## src/rtl/mc_ctrl_pkg.sv

```systemverilog
// Shared constants, control bundle type and output decode for the multicycle RV32 control FSM.
// EXECI decode is present only when RV_ITYPE_ADDI_EN is defined.
package mc_ctrl_pkg;

  localparam logic [3:0] S_FETCH  = 4'd0;
  localparam logic [3:0] S_DECODE = 4'd1;
  localparam logic [3:0] S_MEMADR = 4'd2;
  localparam logic [3:0] S_MEMRD  = 4'd3;
  localparam logic [3:0] S_MEMWB  = 4'd4;
  localparam logic [3:0] S_MEMWR  = 4'd5;
  localparam logic [3:0] S_EXECR  = 4'd6;
  localparam logic [3:0] S_ALUWB  = 4'd7;
  localparam logic [3:0] S_BRANCH = 4'd8;
  localparam logic [3:0] S_EXECI  = 4'd9;

  localparam logic [6:0] OP_LW   = 7'b0000011;
  localparam logic [6:0] OP_SW   = 7'b0100011;
  localparam logic [6:0] OP_R    = 7'b0110011;
  localparam logic [6:0] OP_BEQ  = 7'b1100011;
  localparam logic [6:0] OP_ADDI = 7'b0010011;

  localparam logic [1:0] ALUOP_ADD   = 2'b00;
  localparam logic [1:0] ALUOP_SUB   = 2'b01;
  localparam logic [1:0] ALUOP_FUNCT = 2'b10;

  localparam logic [1:0] SRCB_REG  = 2'b00;
  localparam logic [1:0] SRCB_FOUR = 2'b01;
  localparam logic [1:0] SRCB_IMM  = 2'b10;

  typedef struct packed {
    logic       pc_write;
    logic       pc_write_cond;
    logic       iord;
    logic       mem_read;
    logic       mem_write;
    logic       ir_write;
    logic       mem_to_reg;
    logic       reg_write;
    logic       alu_src_a;
    logic [1:0] alu_src_b;
    logic [1:0] alu_op;
    logic       pc_source;
  } ctrl_t;

  // A timeout of 0 means "wait forever"; keep a 1-bit saturating counter in that case.
  function automatic int wait_cnt_w(input int timeout);
    return (timeout > 0) ? $clog2(timeout + 1) : 1;
  endfunction

  function automatic logic is_mem_state(input logic [3:0] state);
    return (state == S_FETCH) || (state == S_MEMRD) || (state == S_MEMWR);
  endfunction

  function automatic ctrl_t decode_ctrl(input logic [3:0] state, input logic mem_ready);
    ctrl_t c;
    c = '0;
    case (state)
      S_FETCH: begin
        c.mem_read  = 1'b1;
        c.alu_src_b = SRCB_FOUR;
        c.alu_op    = ALUOP_ADD;
        c.ir_write  = mem_ready;
        c.pc_write  = mem_ready;
      end
      S_DECODE: begin
        c.alu_src_b = SRCB_IMM;
        c.alu_op    = ALUOP_ADD;
      end
      S_MEMADR: begin
        c.alu_src_a = 1'b1;
        c.alu_src_b = SRCB_IMM;
        c.alu_op    = ALUOP_ADD;
      end
      S_MEMRD: begin
        c.mem_read = 1'b1;
        c.iord     = 1'b1;
      end
      S_MEMWB: begin
        c.reg_write  = 1'b1;
        c.mem_to_reg = 1'b1;
      end
      S_MEMWR: begin
        c.mem_write = 1'b1;
        c.iord      = 1'b1;
      end
      S_EXECR: begin
        c.alu_src_a = 1'b1;
        c.alu_src_b = SRCB_REG;
        c.alu_op    = ALUOP_FUNCT;
      end
      S_ALUWB: begin
        c.reg_write = 1'b1;
      end
      S_BRANCH: begin
        c.alu_src_a     = 1'b1;
        c.alu_src_b     = SRCB_REG;
        c.alu_op        = ALUOP_SUB;
        c.pc_write_cond = 1'b1;
        c.pc_source     = 1'b1;
      end
`ifdef RV_ITYPE_ADDI_EN
      S_EXECI: begin
        c.alu_src_a = 1'b1;
        c.alu_src_b = SRCB_IMM;
        c.alu_op    = ALUOP_ADD;
      end
`endif
      default: ;
    endcase
    return c;
  endfunction

endpackage

```

## src/rtl/mc_mem_watchdog.sv

```systemverilog
// Memory wait counter: counts stalled cycles in a memory state and pulses o_timeout
// on the cycle the count reaches MEM_TIMEOUT (never when MEM_TIMEOUT is 0).
module mc_mem_watchdog
  import mc_ctrl_pkg::*;
#(
  parameter int MEM_TIMEOUT = 16
) (
  input  logic clk,
  input  logic reset,
  input  logic i_wait,
  input  logic i_state_change,
  output logic o_timeout
);

  localparam int CW = wait_cnt_w(MEM_TIMEOUT);
  localparam logic [CW:0] LIMIT = (CW + 1)'(MEM_TIMEOUT);

  logic [CW-1:0] r_cnt;
  logic [CW:0]   w_cnt_inc;
  logic          w_sat;

  assign w_cnt_inc = {1'b0, r_cnt} + {{CW{1'b0}}, 1'b1};
  assign w_sat     = &r_cnt;

  // The current stalled cycle counts, so the timeout fires in the MEM_TIMEOUT-th waiting cycle.
  assign o_timeout = (MEM_TIMEOUT != 0) && i_wait && (w_cnt_inc == LIMIT);

  always_ff @(posedge clk) begin
    if (reset) begin
      r_cnt <= '0;
    end else if (i_state_change || o_timeout) begin
      r_cnt <= '0;
    end else if (i_wait && !w_sat) begin
      r_cnt <= w_cnt_inc[CW-1:0];
    end
  end

endmodule

```

## src/rtl/multicycle_control.sv

```systemverilog
// Main control FSM of the multicycle RV32 datapath (lw, sw, R-type, beq; addi when
// RV_ITYPE_ADDI_EN is defined), with mem_ready stalls and a memory timeout watchdog.
module multicycle_control
  import mc_ctrl_pkg::*;
#(
  parameter int MEM_TIMEOUT = 16
) (
  input  logic       clk,
  input  logic       reset,
  input  logic [6:0] Opcode,
  input  logic       mem_ready,
  output logic       PCWrite,
  output logic       PCWriteCond,
  output logic       IorD,
  output logic       MemRead,
  output logic       MemWrite,
  output logic       IRWrite,
  output logic       MemtoReg,
  output logic       RegWrite,
  output logic       ALUSrcA,
  output logic [1:0] ALUSrcB,
  output logic [1:0] ALUOp,
  output logic       PCSource,
  output logic [3:0] State,
  output logic       IllegalOp,
  output logic       MemErr
);

  logic [3:0] r_state;
  logic       r_illegal;
  logic       r_memerr;

  logic [3:0] w_next_fsm;
  logic [3:0] w_next;
  logic [3:0] w_dec_state;
  logic       w_illegal_dec;
  logic       w_wait;
  logic       w_timeout;
  logic       w_state_change;
  ctrl_t      w_ctrl;

  assign w_wait         = is_mem_state(r_state) && !mem_ready;
  assign w_next         = w_timeout ? S_FETCH : w_next_fsm;
  assign w_state_change = (w_next != r_state);

  mc_mem_watchdog #(
    .MEM_TIMEOUT(MEM_TIMEOUT)
  ) u_watchdog (
    .clk           (clk),
    .reset         (reset),
    .i_wait        (w_wait),
    .i_state_change(w_state_change),
    .o_timeout     (w_timeout)
  );

  always_comb begin
    w_next_fsm    = r_state;
    w_illegal_dec = 1'b0;
    case (r_state)
      S_FETCH:  if (mem_ready) w_next_fsm = S_DECODE;
      S_DECODE: begin
        case (Opcode)
          OP_LW, OP_SW: w_next_fsm = S_MEMADR;
          OP_R:         w_next_fsm = S_EXECR;
          OP_BEQ:       w_next_fsm = S_BRANCH;
`ifdef RV_ITYPE_ADDI_EN
          OP_ADDI:      w_next_fsm = S_EXECI;
`endif
          default: begin
            w_next_fsm    = S_FETCH;
            w_illegal_dec = 1'b1;
          end
        endcase
      end
      S_MEMADR: w_next_fsm = (Opcode == OP_SW) ? S_MEMWR : S_MEMRD;
      S_MEMRD:  if (mem_ready) w_next_fsm = S_MEMWB;
      S_MEMWB:  w_next_fsm = S_FETCH;
      S_MEMWR:  if (mem_ready) w_next_fsm = S_FETCH;
      S_EXECR:  w_next_fsm = S_ALUWB;
      S_ALUWB:  w_next_fsm = S_FETCH;
      S_BRANCH: w_next_fsm = S_FETCH;
`ifdef RV_ITYPE_ADDI_EN
      S_EXECI:  w_next_fsm = S_ALUWB;
`endif
      default:  w_next_fsm = S_FETCH;
    endcase
  end

  always_ff @(posedge clk) begin
    if (reset) begin
      r_state   <= S_FETCH;
      r_illegal <= 1'b0;
      r_memerr  <= 1'b0;
    end else begin
      r_state <= w_next;
      if (w_illegal_dec) r_illegal <= 1'b1;
      if (w_timeout)     r_memerr  <= 1'b1;
    end
  end

  // While reset is held the outputs show FETCH, so no write strobe from an aborted state leaks out.
  assign w_dec_state = reset ? S_FETCH : r_state;
  assign w_ctrl      = decode_ctrl(w_dec_state, mem_ready);

  assign PCWrite     = w_ctrl.pc_write;
  assign PCWriteCond = w_ctrl.pc_write_cond;
  assign IorD        = w_ctrl.iord;
  assign MemRead     = w_ctrl.mem_read;
  assign MemWrite    = w_ctrl.mem_write;
  assign IRWrite     = w_ctrl.ir_write;
  assign MemtoReg    = w_ctrl.mem_to_reg;
  assign RegWrite    = w_ctrl.reg_write;
  assign ALUSrcA     = w_ctrl.alu_src_a;
  assign ALUSrcB     = w_ctrl.alu_src_b;
  assign ALUOp       = w_ctrl.alu_op;
  assign PCSource    = w_ctrl.pc_source;
  assign State       = w_dec_state;
  assign IllegalOp   = r_illegal;
  assign MemErr      = r_memerr;

endmodule

```

## config.mk

```make
export PLATFORM = ihp-sg13g2
export DESIGN_NAME = multicycle_control
export DESIGN_NICKNAME = d
export VERILOG_FILES = /design/src/rtl/mc_ctrl_pkg.sv /design/src/rtl/mc_mem_watchdog.sv /design/src/rtl/multicycle_control.sv
export SDC_FILE = /design/constraint.sdc
export NUM_CORES = 1
export LEC_CHECK = 0
export BUFFER_PORTS_ARGS = -buffer_cell sg13g2_buf_4
export CAP_MARGIN = 25
export CORE_AREA = 18 18 81 84
export DETAILED_ROUTE_END_ITERATION = 12
export DIE_AREA = 0 0 99 102
export HOLD_SLACK_MARGIN = 0.06
export PLACE_DENSITY_LB_ADDON = 0.3
export SETUP_SLACK_MARGIN = 0.4
export SLEW_MARGIN = 5
export SYNTH_ARGS = -nofsm -noshare
export SYNTH_HDL_FRONTEND = slang
export SYNTH_SLANG_ARGS = --single-unit
```

## constraint.sdc

```tcl
create_clock -name clk -period 1.15 [get_ports clk]
set_clock_uncertainty 0.1 [all_clocks]
set_input_delay 0.23 -clock clk [delete_from_list [all_inputs] [get_ports clk]]
set_output_delay 0.23 -clock clk [all_outputs]
set_load 0.01 [all_outputs]
```

==> results of run 1 <==
[registers in the layout, indices dropped and copies added (netlist names)]
signal,flops
r_state,4
MemErr,1
IllegalOp,1
u_watchdog.r_cnt,5
[where the power goes]
| part | internal [mW] | switching, mW | total (mW) |
|---|---|---|---|
| registers | 0.524 | 0.00475 | 0.528 |
| logic | 0.0844 | 0.0577 | 0.142 |
| clock network | 0.0547 | 0.0754 | 0.130 |
[path summary, 6_finish.rpt]
path | to | start | slack (ns)
setup / recovery | ALUOp[1] | r_state[2] | -0.07
hold / removal | r_state[3] | Opcode[6] | 0.13
setup reg to reg | r_state[2] | r_state[2] | -0.07
hold reg to reg | u_watchdog.r_cnt[0] | u_watchdog.r_cnt[0] | 0.18
[cells by family after synthesis]
group / count (synthesis) / synth area share, %
and+or+nand+nor: 54 / 34.6
AOI/OAI and AO/OA: 22 / 16.2
buffers and inverters: 19 / 9.83
DFF: 11 / 36.5
xor gates and xnor gates: 1 / 0.983
muxes: 1 / 1.35
other: 1 / 0.491
[cell usage in the layout, fill, tap and decap left out]
cell type and instances:
sg13g2_nor2_2 10, sg13g2_nor3_1 4, sg13g2_nor2_1 1, sg13g2_mux2_2 1, sg13g2_or2_1 2, sg13g2_a21oi_2 1, sg13g2_inv_2 1, sg13g2_and4_1 2
sg13g2_a21oi_1 6, sg13g2_nor3_2 5, sg13g2_dfrbpq_2 6, sg13g2_nor2b_1 1, sg13g2_nor4_1 1, sg13g2_nor2b_2 2, sg13g2_nor4_2 1, sg13g2_nand2b_2 2
sg13g2_tiehi 11, sg13g2_buf_2 13, sg13g2_nand2_1 2, sg13g2_buf_8 19, sg13g2_inv_1 10, sg13g2_nand2_2 1, sg13g2_xor2_1 1, sg13g2_a22oi_1 2
sg13g2_a221oi_1 4, sg13g2_inv_4 1, sg13g2_nand4_1 3, sg13g2_or4_1 1, sg13g2_buf_4 17, sg13g2_nand3b_1 4, sg13g2_and2_2 3, sg13g2_buf_1 20
sg13g2_nand3_1 3, sg13g2_a21o_1 4, sg13g2_and3_1 1, sg13g2_nand2b_1 4, sg13g2_and3_2 1, sg13g2_o21ai_1 5, sg13g2_dfrbpq_1 5
[per-layer routing]
metal | vias up | track usage (%) | part of all wire (%)
Metal1 | 522 | - | -
Metal2 | 450 | 14.4 | 54
Metal3 | 44 | 8.25 | 41
Metal4 | 0 | 0 | 5.2
Metal5 | - | 0 | 0
[metrics by stage]
| step | utilization (%) | area, sq um | setup TNS, ns | power, mW |
|---|---|---|---|---|
| global route | 63.9 | 2560 | -2.11 | 0.831 |
| floorplan | - | 1650 | 0 | 0.589 |
| global placement | 50.9 | 2040 | -0.0801 | 0.631 |
| detailed placement | 50.9 | 2040 | -0.0787 | 0.633 |
| finish | 63.9 | 2560 | -0.493 | 0.801 |
| CTS | 60.7 | 2430 | -0.112 | 0.790 |
[cell type report]
| class | count | area (sq um) | area share, % |
|---|---|---|---|
| tie cells | 11 | 79.8 | 3.12 |
| clock inverters | 1 | 5.44 | 0.212 |
| repair buffers | 66 | 931 | 36.3 |
| inverters | 11 | 67.1 | 2.62 |
| clock buffers | 3 | 27.2 | 1.06 |
| multi-input cells | 78 | 902 | 35.2 |
| flip-flops and latches | 11 | 550 | 21.5 |
[worst reg2reg max path: stages, from the launching register on]
cell             delay, ns
sg13g2_dfrbpq_2       0.22
sg13g2_buf_1          0.09
sg13g2_buf_8          0.08
sg13g2_buf_2          0.09
sg13g2_nand3b_1       0.12
sg13g2_a21oi_1        0.14
sg13g2_o21ai_1        0.11
sg13g2_a221oi_1       0.15
[what timing repair did]
action	4_1_cts	5_1_grt
setup buffers	20	4
resized for setup	40	13
setup endpoints to repair	31	31
pin swaps	12	6
==> impl_results.rst, run 1 <==
.. list-table::
   :header-rows: 1

   * - Metric
     - Value
   * - Cell Area, Synth
     - 1480 sq um
   * - Critical-path cell with the highest stage delay
     - sg13g2_dfrbpq_2
   * - # DRC
     - 0
   * - Fraction of final layout cells with drive strength greater than 1
     - 46.4%
   * - Count of endpoints failing setup in the final report
     - 15
   * - Post-layout worst setup margin
     - -0.0750 ns
   * - Root buffer selected by CTS
     - sg13g2_buf_2
   * - Final Max Slew Viols
     - 0
   * - Die span in y
     - between 100 and 150 um
   * - Iteration-0 DRC Markers
     - 73
   * - Max incr delay on CP
     - 0.22 ns
   * - Fraction of the yosys area taken by sequential cells
     - 36.5%
   * - Violations in the final reports
     - setup timing
   * - Worst path depth
     - 6
   * - Post-detailed-route count of antenna-violating nets
     - 0
   * - Diodes inserted
     - 0
   * - Wire length on Metal3
     - ~1.6 mm
   * - Most frequent cells after synthesis
     - 11 x sg13g2_dfrbpq_1, 11 x sg13g2_inv_1, 11 x sg13g2_nor2_1
   * - Post-Syn Area per Cell
     - about 14 sq um
   * - Clock tree sinks
     - 11
   * - CP most frequent cell
     - sg13g2_buf_8
   * - # Max-Cap Violations
     - 0
   * - Initial antenna violation count
     - 0
   * - Commonest register cell after synthesis
     - sg13g2_dfrbpq_1
   * - Count of different cell masters after synthesis
     - 28
   * - Required time of the worst setup path
     - 0.82 ns
   * - Residual overflow from global routing
     - 0
   * - Initial standard-cell utilization of the core
     - about 37%
   * - Number of global-route vias before repair
     - about 1k
   * - Detailed-route wire length
     - roughly 4.0 mm
   * - Final #Nets
     - around 190
   * - Maximum vdd drop
     - 2.33 mV
   * - Dominant cell type by area after synthesis
     - sg13g2_dfrbpq_1
   * - Number of max-fanout violations in the final report
     - 0
   * - Routed length on Metal4
     - 207 um
   * - Global placer's final weighted congestion
     - 0.553
   * - Wire length of the first global-routing pass
     - roughly 6.2 mm
   * - Flip-flop and latch count after synthesis
     - 11
   * - Area contributors post-synth
     - sg13g2_dfrbpq_1 36%, sg13g2_nor3_1 5.5%, sg13g2_nor2_1 5.4%
   * - Total number of vias
     - ~1.0k
   * - Final period utilization
     - 107%
   * - Worst min-delay path class
     - primary input to flop
   * - Startpoint-to-endpoint class of the critical path
     - flop to primary output
   * - Number of synthesis warnings
     - 1
   * - Maximum fanout encountered on the critical timing path
     - 5
   * - Later-pin clock latency in the skew report
     - 0.16 ns
   * - Crit path buf inv count
     - 4
   * - Post-route worst hold slack
     - 0.125 ns
   * - RSZ-0062 raised after global routing
     - yes
   * - Critical Path, Cell by Cell
     - buf_1 -> buf_8 -> nand2_2 -> buf_2 -> nor2_2 -> buf_8
   * - Number of primary I/O pins
     - 30
   * - DIE WIDTH
     - about 100 um
   * - Number of H-tree branching levels
     - 1
   * - Number of instances in the synthesized netlist
     - 109
   * - Clock input transition at the sequential cells of the worst setup and hold paths
     - 0.06 ns
   * - Via density
     - about 5.6
   * - Worst slack after detailed placement
     - -0.0323 ns
   * - Hold violation count in the final report
     - 0
   * - Clock tree from TritonCTS
     - done
   * - GRT Util Overall
     - 5.51%
   * - Achievable clock frequency
     - 816 MHz
   * - Fin cells
     - ~180
   * - Number of port buffers
     - 29
   * - Minimum clock period
     - 1.22 ns
   * - Run status
     - finished with violations
   * - Leakage power
     - 114 nW
   * - Detail-routed net length per standard cell
     - 22.2 um
   * - Crit start category
     - flop
   * - Worst Path Arrival
     - 0.89 ns
   * - Metal2 Wirelength
     - 2.17 mm
   * - Dominant delay contributor by cell family on the critical path
     - buffers and inverters
   * - Number of cell instances on the worst register-to-register path
     - 7
   * - Core Area
     - 4010 sq um
   * - Transition at the pin with the smallest max-transition slack
     - 0.174 ns
   * - Kind of capture point of the worst setup path
     - primary output
   * - Cell Count Post-Placement
     - 153
   * - Largest net degree at the start of global routing
     - 9
   * - Total iterations of the first detailed-routing run
     - 4
   * - Max Buffers Root-to-Sink
     - 2
   * - Hold Crit Depth
     - 3
   * - Number of filler instances in the final layout
     - 206
   * - Die Area
     - roughly 10,000 sq um
   * - Slew HR
     - 93.1%
   * - Cts hold-fix bufs
     - 0
   * - Detail Placement HPWL
     - 2.78 mm
   * - Number of tap cells added at floorplan
     - 0
   * - Area share of the largest cell type after synthesis
     - a little over a third
   * - Area growth, synth to finish
     - 73.5%
   * - Power density relative to cell area
     - 312 nW/um^2
   * - Number of placement rows
     - 17
   * - Clock buffers created by TritonCTS
     - 3
Note: power is estimated with default switching activity, not from simulation.
==> run 2, diff against run 1 <==
--- a/config.mk
+++ b/config.mk
@@ -7,9 +7,8 @@
 export LEC_CHECK = 0
 export BUFFER_PORTS_ARGS = -buffer_cell sg13g2_buf_4
 export CAP_MARGIN = 25
-export CORE_AREA = 18 18 81 84
+export CORE_UTILIZATION = 35
 export DETAILED_ROUTE_END_ITERATION = 12
-export DIE_AREA = 0 0 99 102
 export HOLD_SLACK_MARGIN = 0.06
 export PLACE_DENSITY_LB_ADDON = 0.3
 export SETUP_SLACK_MARGIN = 0.4
==> run 2 against run 1 <==
Final area shrank 3.0%. The run still ends with setup timing unresolved. Combinational power shrank 4%. Wire length rose by 1.9%. Critical endpoint is now ALUSrcB[1]. Largest power group unchanged.
==> impl_results.rst, run 2 (same netlist as run 1, synthesis figures left out) <==
.. list-table::
   :header-rows: 1

   * - Metric
     - Value
   * - Largest net degree at the start of global routing
     - 9
   * - Number of port buffers
     - 29
   * - Global placer's final weighted congestion
     - slightly above 0.5
   * - Residual overflow from global routing
     - 0
   * - Die Area
     - 9990 sq um
   * - Number of H-tree branching levels
     - 1
   * - Clock tree from TritonCTS
     - done
   * - Worst Path Arrival
     - 0.85 ns
   * - Most flop-heavy register
     - u_watchdog.r_cnt
   * - Maximum vdd drop
     - 4.78 mV
   * - Footprint of the multi-input gates
     - 913 sq um
   * - Max incr delay on CP
     - roughly 0.22 ns
   * - Leakage power
     - 107 nW
   * - Number of primary I/O pins
     - 30
   * - Minimum clock period
     - 1.18 ns
   * - Number of global-route vias before repair
     - between 900 and 1k
   * - Root buffer selected by CTS
     - sg13g2_buf_2
   * - Maximum fanout encountered on the critical timing path
     - 4
   * - Worst setup path start
     - r_state[2]
   * - Startpoint-to-endpoint class of the critical path
     - flop to primary output
   * - Clock input transition at the sequential cells of the worst setup and hold paths
     - approximately 0.07 ns
   * - Number of tap cells added at floorplan
     - 0
   * - # Max-Cap Violations
     - 0
   * - Diodes inserted
     - 0
   * - Commonest cells after routing, fill and taps aside
     - 26 x sg13g2_buf_4, 24 x sg13g2_buf_1, 12 x sg13g2_buf_2, 11 x sg13g2_tiehi, 10 x sg13g2_nor2_2
   * - Power Total
     - between 0.7 and 0.8 mW
   * - Area growth, synth to finish
     - 68.3%
   * - Detail-routed net length per standard cell
     - 22.3 um
   * - Slew HR
     - 93.4%
   * - GRT Util Overall
     - under 10%
   * - Core Area
     - around 4000 sq um
   * - RSZ-0062 raised after global routing
     - yes
   * - Hold wc startpoint
     - Opcode[6]
   * - Initial standard-cell utilization of the core
     - 38.0%
   * - Largest register FFs
     - 5
   * - Placed Instance Area
     - 2040 sq um
   * - Power density relative to cell area
     - roughly 320 nW/um^2
   * - Register area
     - 550 sq um
   * - Kind of capture point of the worst setup path
     - primary output
   * - Run status
     - finished with violations
   * - Max Buffers Root-to-Sink
     - 2
   * - Final #Nets
     - 194
   * - Detail Placement HPWL
     - 2.87 mm
   * - Total number of vias
     - slightly above 1k
   * - Final Max Slew Viols
     - 0
   * - Worst min-delay path class
     - primary input to flop
   * - Count of endpoints failing setup in the final report
     - 11
   * - Critical-path cell with the highest stage delay
     - sg13g2_dfrbpq_2
   * - Die span in y
     - 100 um
   * - Fraction of final layout cells with drive strength greater than 1
     - 46.4%
   * - Endpoint of the worst hold-timing path
     - r_state[3]
   * - Post-detailed-route count of antenna-violating nets
     - 0
   * - Initial antenna violation count
     - 0
   * - Post-route worst hold slack
     - approximately 0.12 ns
   * - Violations in the final reports
     - setup timing
   * - Wire length of the first global-routing pass
     - 6.04 mm
   * - Dominant delay contributor by cell family on the critical path
     - buffers and inverters
   * - Most common cell after layout, fill and taps aside
     - sg13g2_buf_4
   * - Setup slack on the worst flop-to-flop path
     - about 0.010 ns
   * - Number of placement rows
     - 16
   * - Transition at the pin with the smallest max-transition slack
     - 0.166 ns
   * - Iteration-0 DRC Markers
     - 107
   * - Later-pin clock latency in the skew report
     - 0.17 ns
   * - Hold Crit Depth
     - 3
   * - Crit start category
     - flop
   * - Via density
     - ~5.5
   * - DIE WIDTH
     - 100 um
   * - Number of cell instances on the worst register-to-register path
     - 7
   * - Worst slack after detailed placement
     - -0.0225 ns
   * - Launch point of the worst reg-to-reg path
     - r_state[2]
   * - Area of all placed cells without fillers
     - 2490 sq um
   * - CP most frequent cell
     - sg13g2_buf_2
   * - Hold violation count in the final report
     - 0
   * - Post-layout worst setup margin
     - -0.0291 ns
   * - Number of max-fanout violations in the final report
     - 0
   * - Final period utilization
     - 103%
   * - Clock tree sinks
     - 11
   * - Crit path buf inv count
     - 3
   * - Capture point of the worst reg-to-reg path
     - r_state[3]
   * - Required time of the worst setup path
     - 0.82 ns
   * - Total iterations of the first detailed-routing run
     - 4
   * - Largest registers ranked by flip-flop count
     - u_watchdog.r_cnt x5, r_state x4
   * - Number of filler instances in the final layout
     - approximately 210
   * - # DRC
     - 0
   * - Critical Path, Cell by Cell
     - buf_2 -> buf_2 -> nor4_2 -> buf_4
   * - Detailed-route wire length
     - 4.09 mm
   * - Clock buffers created by TritonCTS
     - 3
   * - Achievable clock frequency
     - 848 MHz
run 2: worst min-delay path, stage by stage:
cell and delay [ns]:
sg13g2_buf_4 0.06, sg13g2_inv_1 0.03, sg13g2_nor4_1 0.04
run 2: layout make-up:
class | instances | area share, %
multi-input combinational | 78 | 36.7
clock buffer | 3 | 1.09
tie | 11 | 3.21
clock inverter | 1 | 0.219
timing repair buffer | 68 | 34.0
inverter | 11 | 2.63
sequential | 11 | 22.1
run 2: power by group:
| group | internal, mW | switching [mW] |
|---|---|---|
| Combinational | 0.0781 | 0.0579 |
| Sequential | 0.523 | 0.00477 |
| Clock | 0.0548 | 0.0803 |
| Total | 0.656 | 0.143 |
run 2: worst max-delay path by stage:
stage                                     end  slack, ns  cells past startpoint
after floorplan           u_watchdog.r_cnt[2]       0.15                      5
after global placement             r_state[1]       0.07                      4
after detailed placement  u_watchdog.r_cnt[3]      -0.02                      4
after CTS                            ALUOp[1]      -0.02                      5
after global routing                     IorD      -0.08                      4
final                              ALUSrcB[1]      -0.03                      4
run 2: what timing repair did:
item | in CTS | in global routing
setup buffers | 17 | 10
pin swaps | 16 | 14
endpoints found under the setup margin | 31 | 31
resized for setup | 28 | 13
hold buffers | 0 | 0
hold endpoints to repair | 0 | 0
run 2: metal layers:
layer   track usage [%]  vias to the layer above  routed length, um
Metal5                0                        -                  9
Metal4            0.299                        2                242
Metal3             7.87                       46               1610
Metal2             15.6                      434               2220
Metal1                -                      527                  -
run 2: metrics by stage:
stage	setup TNS, ns	utilization (%)	std cells
floorplan	0	-	119
global placement	0	52.4	152
detailed placement	-0.0324	52.4	152
CTS	-0.114	60.6	173
global route	-1.28	63.9	183
finish	-0.141	63.9	183
==> run 3, diff against run 2 <==
--- a/config.mk
+++ b/config.mk
@@ -5,12 +5,13 @@
 export SDC_FILE = /design/constraint.sdc
 export NUM_CORES = 1
 export LEC_CHECK = 0
+export ABC_AREA = 1
 export BUFFER_PORTS_ARGS = -buffer_cell sg13g2_buf_4
 export CAP_MARGIN = 25
 export CORE_UTILIZATION = 35
 export DETAILED_ROUTE_END_ITERATION = 12
 export HOLD_SLACK_MARGIN = 0.06
-export PLACE_DENSITY_LB_ADDON = 0.3
+export PLACE_DENSITY = 0.64
 export SETUP_SLACK_MARGIN = 0.4
 export SLEW_MARGIN = 5
 export SYNTH_ARGS = -nofsm -noshare
==> run 3 against run 2 <==
The flow still finishes with violations (setup timing). Global-route usage increased by 0.60 points. Register-to-register slack got worse by 0.21 ns. First-iteration DRC count increased by 36%. Combinational power increased by 23%. Wire length increased by 25%. Final area increased by 17%. Hold slack got worse by 0.0016 ns. Core utilization increased by 5.0 points. Maximum frequency decreased by 14%. Setup slack got worse by 0.19 ns. Clock power increased by 13%. Count of clock-buffer cells in the layout unchanged. Critical path type unchanged. Critical endpoint is now IorD.
==> impl_results.rst, run 3 <==
.. list-table::
   :header-rows: 1

   * - Metric
     - Value
   * - Run status
     - finished with violations
   * - Violations in the final reports
     - setup timing
   * - Worst path depth
     - 6
   * - Detailed-route wire length
     - 5.12 mm
   * - Worst Path Arrival
     - 1.04 ns
   * - Die Area
     - 10,300 sq um
   * - Root buffer selected by CTS
     - sg13g2_buf_2
   * - Number of port buffers
     - 29
   * - Hold violation count in the final report
     - 0
   * - Clock input transition at the sequential cells of the worst setup and hold paths
     - 0.09 ns
   * - Register area
     - 550 sq um
   * - Detail-routed net length per standard cell
     - 21.3 um
   * - Dominant delay contributor by cell family on the critical path
     - buffers and inverters
   * - Via density
     - 5.20
   * - Initial antenna violation count
     - 0
   * - Final period utilization
     - 119%
   * - Largest net degree at the start of global routing
     - 9
   * - Maximum fanout encountered on the critical timing path
     - 7
   * - Area growth, synth to finish
     - 88.9%
   * - Most flop-heavy register
     - u_watchdog.r_cnt
   * - DIE WIDTH
     - 101 um
   * - Cell Area, Synth
     - 1540 sq um
   * - Cts hold-fix bufs
     - 0
   * - Die span in y
     - slightly above 100 um
   * - Flip-flop and latch count after synthesis
     - 11
   * - Fraction of the yosys area taken by sequential cells
     - 35.0%
   * - Area share of the largest cell type after synthesis
     - 35.0%
   * - Max Buffers Root-to-Sink
     - 2
   * - Area of all placed cells without fillers
     - around 2900 sq um
   * - Setup slack on the worst flop-to-flop path
     - -0.20 ns
   * - Worst min-delay path class
     - primary input to flop
   * - Placed Instance Area
     - 2330 sq um
   * - Required time of the worst setup path
     - 0.82 ns
   * - Later-pin clock latency in the skew report
     - approximately 0.18 ns
   * - Number of placement rows
     - 17
   * - Power density relative to cell area
     - 291 nW/um^2
   * - Sum of negative setup slack
     - -3.63 ns
   * - Core Area
     - 4230 sq um
   * - Post-route worst hold slack
     - between 0.1 and 0.15 ns
   * - Hold Crit Depth
     - 2
   * - Wire length on Metal3
     - roughly 1.7 mm
   * - Global placer's final weighted congestion
     - 0.529
   * - Number of synthesis warnings
     - 1
   * - GRT Util Overall
     - under 10%
   * - Count of endpoints failing setup in the final report
     - 23
   * - Post-Syn Area per Cell
     - approximately 11 sq um
   * - Most common cell after layout, fill and taps aside
     - sg13g2_buf_1
   * - Slew HR
     - 92.5%
   * - Total iterations of the first detailed-routing run
     - 4
   * - Post-detailed-route count of antenna-violating nets
     - 0
   * - Number of primary I/O pins
     - 30
   * - Leakage power
     - 111 nW
   * - Iteration-0 DRC Markers
     - 146
   * - Maximum vdd drop
     - 4.33 mV
   * - Worst slack after detailed placement
     - -0.116 ns
   * - Wire length of the first global-routing pass
     - about 7.4 mm
   * - Metal2 Wirelength
     - roughly 2.8 mm
   * - Final #Nets
     - 251
   * - Clock tree from TritonCTS
     - done
   * - # Max-Cap Violations
     - 0
   * - Largest registers ranked by flip-flop count
     - u_watchdog.r_cnt x5, r_state x4
   * - Area contributors post-synth
     - sg13g2_dfrbpq_1 35%, sg13g2_nor2_1 13%, sg13g2_nand2_1 11%
   * - Dominant cell type by area after synthesis
     - sg13g2_dfrbpq_1
   * - Transition at the pin with the smallest max-transition slack
     - between 0.15 and 0.2 ns
   * - Diodes inserted
     - 0
   * - Post-layout worst setup margin
     - -0.220 ns
   * - Clock buffers created by TritonCTS
     - 3
   * - Fraction of final layout cells with drive strength greater than 1
     - 45.8%
   * - Max incr delay on CP
     - 0.24 ns
   * - # DRC
     - 0
   * - Commonest cells after routing, fill and taps aside
     - 43 x sg13g2_buf_1, 22 x sg13g2_buf_2, 19 x sg13g2_buf_4
   * - Final Max Slew Viols
     - 0
   * - Commonest register cell after synthesis
     - sg13g2_dfrbpq_1
   * - Number of instances in the synthesized netlist
     - 135
   * - Detail Placement HPWL
     - 3.04 mm
   * - Clock tree sinks
     - 11
   * - Residual overflow from global routing
     - 0
   * - Total number of vias
     - ~1.2k
   * - Number of cell instances on the worst register-to-register path
     - 10
   * - Startpoint-to-endpoint class of the critical path
     - flop to primary output
   * - Number of global-route vias before repair
     - 1,189
   * - Crit path buf inv count
     - 4
   * - RSZ-0062 raised after global routing
     - yes
   * - Minimum clock period
     - between 1 and 1.5 ns
   * - Kind of capture point of the worst setup path
     - primary output
   * - Achievable clock frequency
     - 730 MHz
   * - Routed length on Metal4
     - 636 um
   * - Initial standard-cell utilization of the core
     - between 30% and 40%
   * - Most frequent cell after synthesis
     - sg13g2_nor2_1
   * - Most frequent cells after synthesis
     - 27 x sg13g2_nor2_1, 23 x sg13g2_nand2_1, 19 x sg13g2_inv_1
   * - Number of max-fanout violations in the final report
     - 0
   * - Largest register FFs
     - 5
   * - Crit start category
     - flop
   * - Critical Path, Cell by Cell
     - buf_1 -> nor2_2 -> buf_2 -> inv_1 -> o21ai_1 -> buf_4
   * - Number of filler instances in the final layout
     - 199
   * - Critical-path cell with the highest stage delay
     - sg13g2_dfrbpq_2
   * - Number of H-tree branching levels
     - 1
   * - Power Total
     - 0.846 mW
   * - Number of tap cells added at floorplan
     - 0
   * - Count of different cell masters after synthesis
     - 19
   * - Footprint of the multi-input gates
     - 1000 sq um
## run 3: changes by cell type after synthesis, sizes merged, moves of 3 or more
cell    previous run  this run
a221oi             4         0
nor2              11        28
nand3              3        12
nand2              3        23
buf                8         5
xnor2              0         3
inv               11        19
nand2b             6         1
nand3b             4         0
a21o               4         1
## run 3: path summary, 6_finish.rpt
| path | start | to |
|---|---|---|
| hold / removal | reset | r_state[3] |
| hold reg to reg | u_watchdog.r_cnt[2] | u_watchdog.r_cnt[2] |
| setup / recovery | r_state[1] | IorD |
| setup reg to reg | r_state[1] | u_watchdog.r_cnt[0] |
## run 3: per-stage QoR
step,util [%],cells
floorplan,-,145
global placement,55.2,206
detailed placement,55.2,206
CTS,64.8,230
global route,68.9,240
finish,68.9,240
## run 3: repair_timing
item,4_1_cts,5_1_grt
pin swaps,20,16
setup buffers,20,10
hold endpoints to repair,0,0
endpoints found under the setup margin,31,31
resized for setup,39,26
## run 3: logic make-up after synthesis
kind of cell,after synthesis,synth area share (%)
simple gates,82,42.8
compound gates,13,7.89
buf+inv,24,10.1
xor+xnor,4,3.77
other cells,1,0.471
flops,11,35.0
## run 3: cell type report
type,instances,share of cell area (%)
clock buffer,3,0.935
clock inverter,1,0.187
inverter,19,4.49
multi-input combinational,99,34.5
sequential,11,18.9
tie,11,2.74
timing repair buffer,96,38.3
## run 3: power by group
group          internal [mW]  switching, mW
Clock                 0.0553         0.0966
Sequential             0.523        0.00408
Combinational         0.0829         0.0840
Total                  0.662          0.185
## run 3: layer usage
metal / part of all wire [%] / vias to the layer above / GRT usage, %
Metal3: 34 / 75 / 7.71
Metal5: 0 / - / 0
Metal1: - / 637 / -
Metal2: 54 / 537 / 19.0
Metal4: 12 / 0 / 0.189
